<file path="config.mk">
export PLATFORM = asap7
export DESIGN_NAME = ench_limp_timer_ctrl
export DESIGN_NICKNAME = d
export VERILOG_FILES = /design/src/rtl/ench_limp_timer_ctrl.sv
export SDC_FILE = /design/constraint.sdc
export NUM_CORES = 1
export LEC_CHECK = 0
export ABC_AREA = 1
export BUFFER_PORTS_ARGS = -buffer_cell BUFx3_ASAP7_75t_R
export CORE_MARGIN = 1
export CORE_UTILIZATION = 45
export CORNER = TC
export CTS_CLUSTER_DIAMETER = 40
export DETAILED_ROUTE_END_ITERATION = 6
export PLACE_DENSITY = 0.69
export SYNTH_ARGS = -nofsm -noshare
export SYNTH_HDL_FRONTEND = slang
export SYNTH_SLANG_ARGS = --single-unit
</file>
<file path="constraint.sdc">
# times in ps, capacitances in fF
create_clock -name clk -period 680 [get_ports clk]
set_input_delay 68 -clock clk [delete_from_list [all_inputs] [get_ports clk]]
set_output_delay 68 -clock clk [all_outputs]
set_load 5 [all_outputs]
</file>
<file path="src/rtl/ench_limp_timer_ctrl.sv">
// ench_limp_timer_ctrl: tank CLEAN-then-FILL sequencer timed by a two-digit BCD seconds down-counter.
// Optional macro ENCH_LIMP_PAUSE_EN adds a pause input that freezes the count and closes both valves.
module ench_limp_timer_ctrl #(
  parameter int unsigned CLEAN_TENS  = 1,
  parameter int unsigned CLEAN_UNITS = 0,
  parameter int unsigned FILL_TENS   = 3,
  parameter int unsigned FILL_UNITS  = 0
) (
  input  logic       clk,
  input  logic       clear_n,
  input  logic       tick,
`ifdef ENCH_LIMP_PAUSE_EN
  input  logic       pause,
`endif
  input  logic       start,
  input  logic       abort,
  input  logic       level_empty,
  input  logic       level_full,
  output logic       drain_valve,
  output logic       fill_valve,
  output logic       busy,
  output logic       done,
  output logic [3:0] tens,
  output logic [3:0] units,
  output logic [1:0] phase
);

  typedef enum logic [1:0] {
    ST_IDLE  = 2'b00,
    ST_CLEAN = 2'b01,
    ST_FILL  = 2'b10,
    ST_DONE  = 2'b11
  } state_e;

  if (CLEAN_TENS > 3 || CLEAN_UNITS > 9 || FILL_TENS > 3 || FILL_UNITS > 9) begin : g_bad_cfg
    $fatal(1, "ench_limp_timer_ctrl: phase duration digits out of BCD range");
  end

  localparam logic [1:0] LP_CLEAN_TENS  = 2'(CLEAN_TENS);
  localparam logic [3:0] LP_CLEAN_UNITS = 4'(CLEAN_UNITS);
  localparam logic [1:0] LP_FILL_TENS   = 2'(FILL_TENS);
  localparam logic [3:0] LP_FILL_UNITS  = 4'(FILL_UNITS);

  state_e     r_state;
  state_e     w_state_nxt;
  logic [1:0] r_tens;
  logic [1:0] w_tens_nxt;
  logic [3:0] r_units;
  logic [3:0] w_units_nxt;
  logic       r_drain_valve;
  logic       r_fill_valve;
  logic       r_busy;
  logic       r_done;
  logic       w_pause;
  logic       w_cnt_zero;
  logic       w_dec_en;

`ifdef ENCH_LIMP_PAUSE_EN
  assign w_pause = pause;
`else
  assign w_pause = 1'b0;
`endif

  assign w_cnt_zero = (r_tens == 2'd0) && (r_units == 4'd0);
  assign w_dec_en   = tick && !w_pause && !w_cnt_zero;

  // NOTE: every signal assigned here gets a default first, so no path leaves it unassigned and no latch is inferred.
  always_comb begin
    w_state_nxt = r_state;
    w_tens_nxt  = r_tens;
    w_units_nxt = r_units;
    unique case (r_state)
      ST_IDLE: begin
        if (start && !abort) begin
          w_state_nxt = ST_CLEAN;
          w_tens_nxt  = LP_CLEAN_TENS;
          w_units_nxt = LP_CLEAN_UNITS;
        end
      end
      ST_CLEAN, ST_FILL: begin
        if (abort) begin
          w_state_nxt = ST_IDLE;
          w_tens_nxt  = 2'd0;
          w_units_nxt = 4'd0;
        end else if (r_state == ST_CLEAN && (w_cnt_zero || level_empty)) begin
          w_state_nxt = ST_FILL;
          w_tens_nxt  = LP_FILL_TENS;
          w_units_nxt = LP_FILL_UNITS;
        end else if (r_state == ST_FILL && (w_cnt_zero || level_full)) begin
          w_state_nxt = ST_DONE;
          w_tens_nxt  = 2'd0;
          w_units_nxt = 4'd0;
        end else if (w_dec_en) begin
          // BCD borrow: units wrap 0 -> 9 and take one from tens.
          if (r_units == 4'd0) begin
            w_units_nxt = 4'd9;
            w_tens_nxt  = r_tens - 2'd1;
          end else begin
            w_units_nxt = r_units - 4'd1;
          end
        end
      end
      ST_DONE: begin
        w_state_nxt = ST_IDLE;
        w_tens_nxt  = 2'd0;
        w_units_nxt = 4'd0;
      end
      default: w_state_nxt = ST_IDLE;
    endcase
  end

  // NOTE: sequential state uses non-blocking assignments so every flop samples pre-edge values.
  // NOTE: the async clear clears every flop, valves included, without waiting for an edge.
  always_ff @(posedge clk or negedge clear_n) begin
    if (!clear_n) begin
      r_state       <= ST_IDLE;
      r_tens        <= 2'd0;
      r_units       <= 4'd0;
      r_drain_valve <= 1'b0;
      r_fill_valve  <= 1'b0;
      r_busy        <= 1'b0;
      r_done        <= 1'b0;
    end else begin
      r_state       <= w_state_nxt;
      r_tens        <= w_tens_nxt;
      r_units       <= w_units_nxt;
      r_drain_valve <= (w_state_nxt == ST_CLEAN) && !w_pause;
      r_fill_valve  <= (w_state_nxt == ST_FILL) && !w_pause;
      r_busy        <= (w_state_nxt == ST_CLEAN) || (w_state_nxt == ST_FILL);
      r_done        <= (w_state_nxt == ST_DONE);
    end
  end

  assign drain_valve = r_drain_valve;
  assign fill_valve  = r_fill_valve;
  assign busy        = r_busy;
  assign done        = r_done;
  assign tens        = {2'b00, r_tens};
  assign units       = r_units;
  assign phase       = r_state;

endmodule
</file>
==> impl_metrics.tcl, run 1 <==
set metrics [dict create \
    status "finished clean" \
    area_delta_synth_final_pct 27.1 \
    tns_ps 0 \
    timing_hold_violations_final 0 \
    grt_pass1_wl_um 349 \
    numCtsBuffers 3 \
    final_nets 144 \
    routed_wl_um 201 \
    dp.final_hpwl_um 178 \
    syn-instance-count 104 \
    dieArea_um2 53.6 \
    layoutNonFillerInstCount 174 \
    grt_pass1_vias 875 \
    start_kind "flop" \
    finalPower_uw 145 \
    cts-root-buf "BUFx2" \
    synth_fa_ha_area_share_pct 0 \
    crit_arrival_ps 326 \
    grt_usage_pct 5.15 \
    final_cell_mix "INVx1, BUFx3, OAI21x1" \
    ys_ff_latch 12 \
    fin_crit_sh_pct 44.1 \
    io-pin-count 21 \
    critical_path.top_delay_family "compound AO/OA/AOI/OAI gates" \
    max_freq_mhz 3330 \
    initial_core_util_pct 46.9 \
    yosysSeqAreaShare_pct 35.7 \
    place_inst 170 \
    clock_latency_ps 41 \
    clk_pin_slew_ps 22 \
    clockBufferDepth 2 \
    dr.first_iter.drc_count 23 \
    wl_per_cell_um 1.16 \
    cts.sinks 12 \
    hold_buffers 0 \
    drv_slew 0 \
    critPathMaxStageDelay_ps 87 \
    synth_comb_area_leader "compound AO/OA/AOI/OAI gates" \
    cp.buffers_inverters 0 \
    routed_via_density 5.03 \
    gr-total-overflow 0 \
    place.gp.congestion 0.458 \
    powerDensity_nw_per_um2 8930 \
    layout_commonest_cell "INVx1" \
    crit_chain "NAND2x2 > NOR2x2 > AOI21x1 > OAI21x1 > OAI21x1 > NOR3x2 > NOR2x2" \
    synth-simple-area-share_pct 24.8 \
    hold_path.class "input pin to async pin" \
    drc_errors 0 \
    cts_setup_buffers 0 \
    worst_pin_slew_ps 97.4 \
    synth-xor-area-share_pct 2.52 \
    place_worst_setup_slack_ps 378 \
    period_needed_ps 300 \
    endpoint_kind "flop" \
    setup_viol 0 \
    drtPass1Iterations 2 \
    die_w_um 7.32 \
    p_leak_nw 10.9 \
    crit_type "flop to flop" \
    synth.distinct_cells 21 \
    ir_drop_mv 3.66 \
    rows 19 \
    avgSynthCellArea_um2 0.123 \
    timing.max_slew.rel_slack_pct 69.6 \
    htreeDepth 1 \
    setup_ws_ps 380 \
    rsz0062_at_grt "false" \
    ys_warn_count 1 \
    path_max_fanout 8 \
    die_y_um 7.32 \
    drv.max_cap_violation_count 0 \
    clock_skew_ps 2.65 \
    synth-compound-area-share_pct 25.6 \
    num_vias 876 \
    ant_nets 0 \
    cts_resized 0 \
    grt_max_degree 13 \
    cts_tree "done" \
    crit_slowest_cell "DFFASRHQNx1" \
    n_antenna_cell 0 \
    syn_area_um2 12.7 \
    drive_above_1_share_pct 30.9 \
    portBuffers 18 \
    cp_data_required_time_ps 706 \
    core_um2 27.1 \
]
[stage by stage]
| stage | instance area, um^2 | util [%] | hold slack (ps) |
|---|---|---|---|
| finish | 16.2 | 59.7 | 18.2 |
| global route | 16.2 | 59.7 | 17.3 |
| CTS | 16.2 | 59.7 | 18.3 |
| detailed placement | 15.8 | 58.2 | 67.4 |
| global placement | 15.8 | 58.2 | 67.1 |
| floorplan | 13.3 | - | 46.8 |
[power by group]
group	switching, mW	internal, mW	total [mW]
sequential	0.00827	0.0274	0.0357
clock	0.00684	0.00941	0.0162
combinational	0.0582	0.0346	0.0927
total	0.0733	0.0714	0.145
[Yosys cell counts]
cell type | n | area share [%]
NOR3x1 | 1 | 1.3
TIELOx1 | 1 | 0.34
AND2x2 | 7 | 4.8
OA21x2 | 4 | 3.2
AOI21x1 | 10 | 9.2
AND3x1 | 1 | 0.69
XOR2x2 | 1 | 1.3
XNOR2x2 | 1 | 1.3
NOR2x2 | 2 | 2.3
DFFASRHQNx1 | 12 | 36
OAI21x1 | 13 | 12
NAND2x2 | 1 | 1.1
NAND2x1 | 9 | 6.2
TIEHIx1 | 1 | 0.34
INVx3 | 2 | 1.1
BUFx2 | 2 | 1.1
AO21x1 | 2 | 1.4
NOR2x1 | 9 | 6.2
INVx1 | 23 | 7.9
NOR3x2 | 1 | 2.3
INVx2 | 1 | 0.46
[final cells by class]
cell class	count	area (um^2)
flip-flops and latches	12	4.55
tie cells	14	0.612
clock buffers	4	0.394
repair buffers	18	1.57
fillers	166	10.9
multi-input cells	62	6.75
well taps	38	1.11
inverters	26	1.21
[cells by family (layout without fill, tap and decap cells)]
family          after synthesis  after routing
simple gates                 31             31
compound gates               29             29
buf+inv                      28             48
flops                        12             12
other cells                   2             14
xor+xnor                      2              2
[layer usage]
layer  vias to the layer above  global-route usage (%)  wire [um]
M6                           0                       0          0
M3                          45                    10.7        103
M1                         362                       -          -
M5                           0                    2.55         11
M4                          13                    1.69         18
M2                         456                    10.3         68
M7                           -                       0          0
[path summary, 6_finish.rpt]
check                      slack [ps]                     to  depth (start not counted)                   from
setup / recovery                  380  r_tens[1]$_DFFE_PN0P_                          7   units[0]$_DFFE_PN0P_
hold / removal                     18  r_tens[1]$_DFFE_PN0P_                          1                clear_n
setup reg to reg                  380  r_tens[1]$_DFFE_PN0P_                          7   units[0]$_DFFE_PN0P_
hold reg to reg                    87  r_tens[1]$_DFFE_PN0P_                          3  r_tens[1]$_DFFE_PN0P_
max in group asynchronous         646   units[1]$_DFFE_PN0P_                          1                clear_n
min in group clk                   61     phase[1]$_DFF_PN0_                          3                  abort
[flip-flops by register name, summed over array words and instances, names as in the netlist]
signal       cells
fill_valve       1
r_tens           2
busy             1
units            4
done             1
drain_valve      1
phase            2
(Power assumes the default switching activity.)
==> run 2, diff against run 1 <==
--- a/config.mk
+++ b/config.mk
@@ -12,7 +12,7 @@
 export CORNER = TC
 export CTS_CLUSTER_DIAMETER = 40
 export DETAILED_ROUTE_END_ITERATION = 6
-export PLACE_DENSITY = 0.69
+export PLACE_DENSITY = 0.71
 export SYNTH_ARGS = -nofsm -noshare
 export SYNTH_HDL_FRONTEND = slang
 export SYNTH_SLANG_ARGS = --single-unit
==> constraint.sdc (replaced) <==
# times in ps, capacitances in fF
create_clock -name clk -period 257 [get_ports clk]
set_input_delay 25.7 -clock clk [delete_from_list [all_inputs] [get_ports clk]]
set_output_delay 25.7 -clock clk [all_outputs]
set_load 5 [all_outputs]
==> run 2 against run 1 <==
The run now ends with negative setup slack unresolved. Clock-buffer cell count is the same. Worst setup slack lost 380 ps. Clock skew grew 1.3 ps. First-iteration DRC count shrank 74%. Combinational power grew to 3.6 times the previous value. Register-to-register slack lost 380 ps. Die area is the same.
==> impl_metrics.tcl, run 2 (same netlist as run 1, synthesis figures left out) <==
set metrics [dict create \
    reg2reg_slack_ps -1 \
    routed_via_density 4.86 \
    dp.final_hpwl_um 198 \
    wl_per_cell_um 1.15 \
    numCtsBuffers 3 \
    dieArea_um2 53.6 \
    timing_hold_violations_final 0 \
    endpoint_kind "flop" \
    period_needed_ps 258 \
    final_nets 176 \
    path_max_fanout 3 \
    die_w_um 7.32 \
    cts-root-buf "BUFx2" \
    p_leak_nw 15.7 \
    placed_cell_area_um2 17.8 \
    initial_core_util_pct 46.9 \
    grt_max_degree 13 \
    powerDensity_nw_per_um2 24200 \
    dr.first_iter.drc_count 6 \
    drv_slew 0 \
    drv.max_cap_violation_count 0 \
    layout_commonest_cell "BUFx3" \
    crit_arrival_ps 282 \
    fin_crit_sh_pct 100 \
    core_um2 27.1 \
    die_y_um 7.32 \
    final_cell_mix "BUFx3, INVx1, OAI21x1" \
    reg2reg_depth 9 \
    grt_pass1_wl_um 413 \
    worst_pin_slew_ps 54.5 \
    largest_reg_flops 4 \
    htreeDepth 1 \
    io-pin-count 21 \
    setup_ws_ps -0.968 \
    rr_startpoint "units[1]$_DFFE_PN0P_" \
    utilization_pct 71.4 \
    ant_nets 0 \
    clock_latency_ps 42 \
    area_delta_synth_final_pct 52.2 \
    cp_data_required_time_ps 281 \
    start_kind "flop" \
    route.m4.wl_um 19 \
    cts.sinks 12 \
    grt_usage_pct 6.22 \
    violations "negative setup slack" \
    drtPass1Iterations 2 \
    holdWs_ps 10.2 \
    timing.max_slew.rel_slack_pct 83.0 \
    max_freq_mhz 3880 \
    wl_m2_um 79 \
    finalPower_uw 468 \
    n_fill_cell 154 \
    num_vias 1002 \
    status "finished, violations left" \
    setup_viol 2 \
    clk_pin_slew_ps 26 \
    grt_pass1_vias 1018 \
    clockBufferDepth 2 \
    cts_tree "done" \
    rows 19 \
    drc_errors 0 \
    portBuffers 18 \
    drive_above_1_share_pct 48.2 \
    ir_drop_mv 11.0 \
    rsz0062_at_grt "true" \
    crit_type "flop to flop" \
    n_antenna_cell 0 \
    timing.rr.end "units[0]$_DFFE_PN0P_" \
    clock_skew_ps 3.96 \
    gr-total-overflow 0 \
    routed_wl_um 236 \
    wl_m3_um 123 \
    postLayoutCellArea_um2 19.4 \
    hold_path.class "input pin to async pin" \
    place.gp.congestion 0.479 \
]
==> run 2: cell count changes in the layout (fill, tap and decap cells not counted), moves of 2 or more <==
cell    before  now
INVx2        1    4
INVx1       23   20
BUFx6f       0    2
BUFx3       18   46
BUFx2        3    5
==> run 2: per-layer routing <==
layer / vias up / share of wire (%) / GRT usage (%)
M1: 425 / - / -
M2: 520 / 33 / 12.3
M3: 42 / 52 / 13.3
M4: 15 / 8.1 / 1.77
M5: 0 / 5.5 / 3.13
M6: 0 / 0 / 0
M7: - / 0 / 0
==> run 2: critical path, cell delays in order, from the launching register on <==
cell         delay [ps]
DFFASRHQNx1          73
BUFx3                27
AND2x2               23
NAND2x2              15
OAI21x1              13
OAI21x1              10
OAI21x1              18
BUFx3                27
NAND2x1              10
OA21x2               22
==> run 2: through the flow <==
| stage | instances | TNS (ps) | setup WS [ps] |
|---|---|---|---|
| 2_1_floorplan | 116 | -138 | -25.6 |
| 3_3_place_gp | 192 | -9.49 | -4.24 |
| 3_5_place_dp | 192 | -33.3 | -10.0 |
| 4_1_cts | 204 | -5.22 | -2.08 |
| 5_1_grt | 206 | -73.9 | -10.9 |
| 6_report | 206 | -1.74 | -0.968 |
==> run 2: area by class of cell <==
| class | count | area (um^2) | area share [%] |
|---|---|---|---|
| tie cells | 14 | 0.612 | 3.16 |
| multi-input cells | 62 | 7.01 | 36.2 |
| repair buffers | 50 | 4.46 | 23.0 |
| well taps | 38 | 1.11 | 5.71 |
| flip-flops and latches | 12 | 4.55 | 23.5 |
| clock buffers | 4 | 0.394 | 2.03 |
| inverters | 26 | 1.25 | 6.47 |
==> run 2: worst max path at each step <==
stage / start / end / slack, ps / cells past startpoint
floorplan: units[0]$_DFFE_PN0P_ / r_tens[1]$_DFFE_PN0P_ / -26 / 7
global placement: units[1]$_DFFE_PN0P_ / units[1]$_DFFE_PN0P_ / -4 / 7
detailed placement: units[1]$_DFFE_PN0P_ / units[1]$_DFFE_PN0P_ / -10 / 7
CTS: units[1]$_DFFE_PN0P_ / units[3]$_DFFE_PN0P_ / -2 / 8
global route: units[3]$_DFFE_PN0P_ / busy$_DFF_PN0_ / -11 / 7
finish: units[1]$_DFFE_PN0P_ / units[0]$_DFFE_PN0P_ / -1 / 9
==> run 2: power by group <==
| part | switching (mW) | internal, mW | total (mW) |
|---|---|---|---|
| Sequential | 0.0139 | 0.0725 | 0.0864 |
| Combinational | 0.184 | 0.154 | 0.338 |
| Clock | 0.0194 | 0.0249 | 0.0443 |
==> run 2: timing repair <==
item / CTS / global route
hold buffers: 2 / 0
setup endpoints to repair: 8 / 10
hold endpoints to repair: 12 / 0
pin swaps: 6 / 9
resized for setup: 1 / 5
setup buffers: 6 / 2
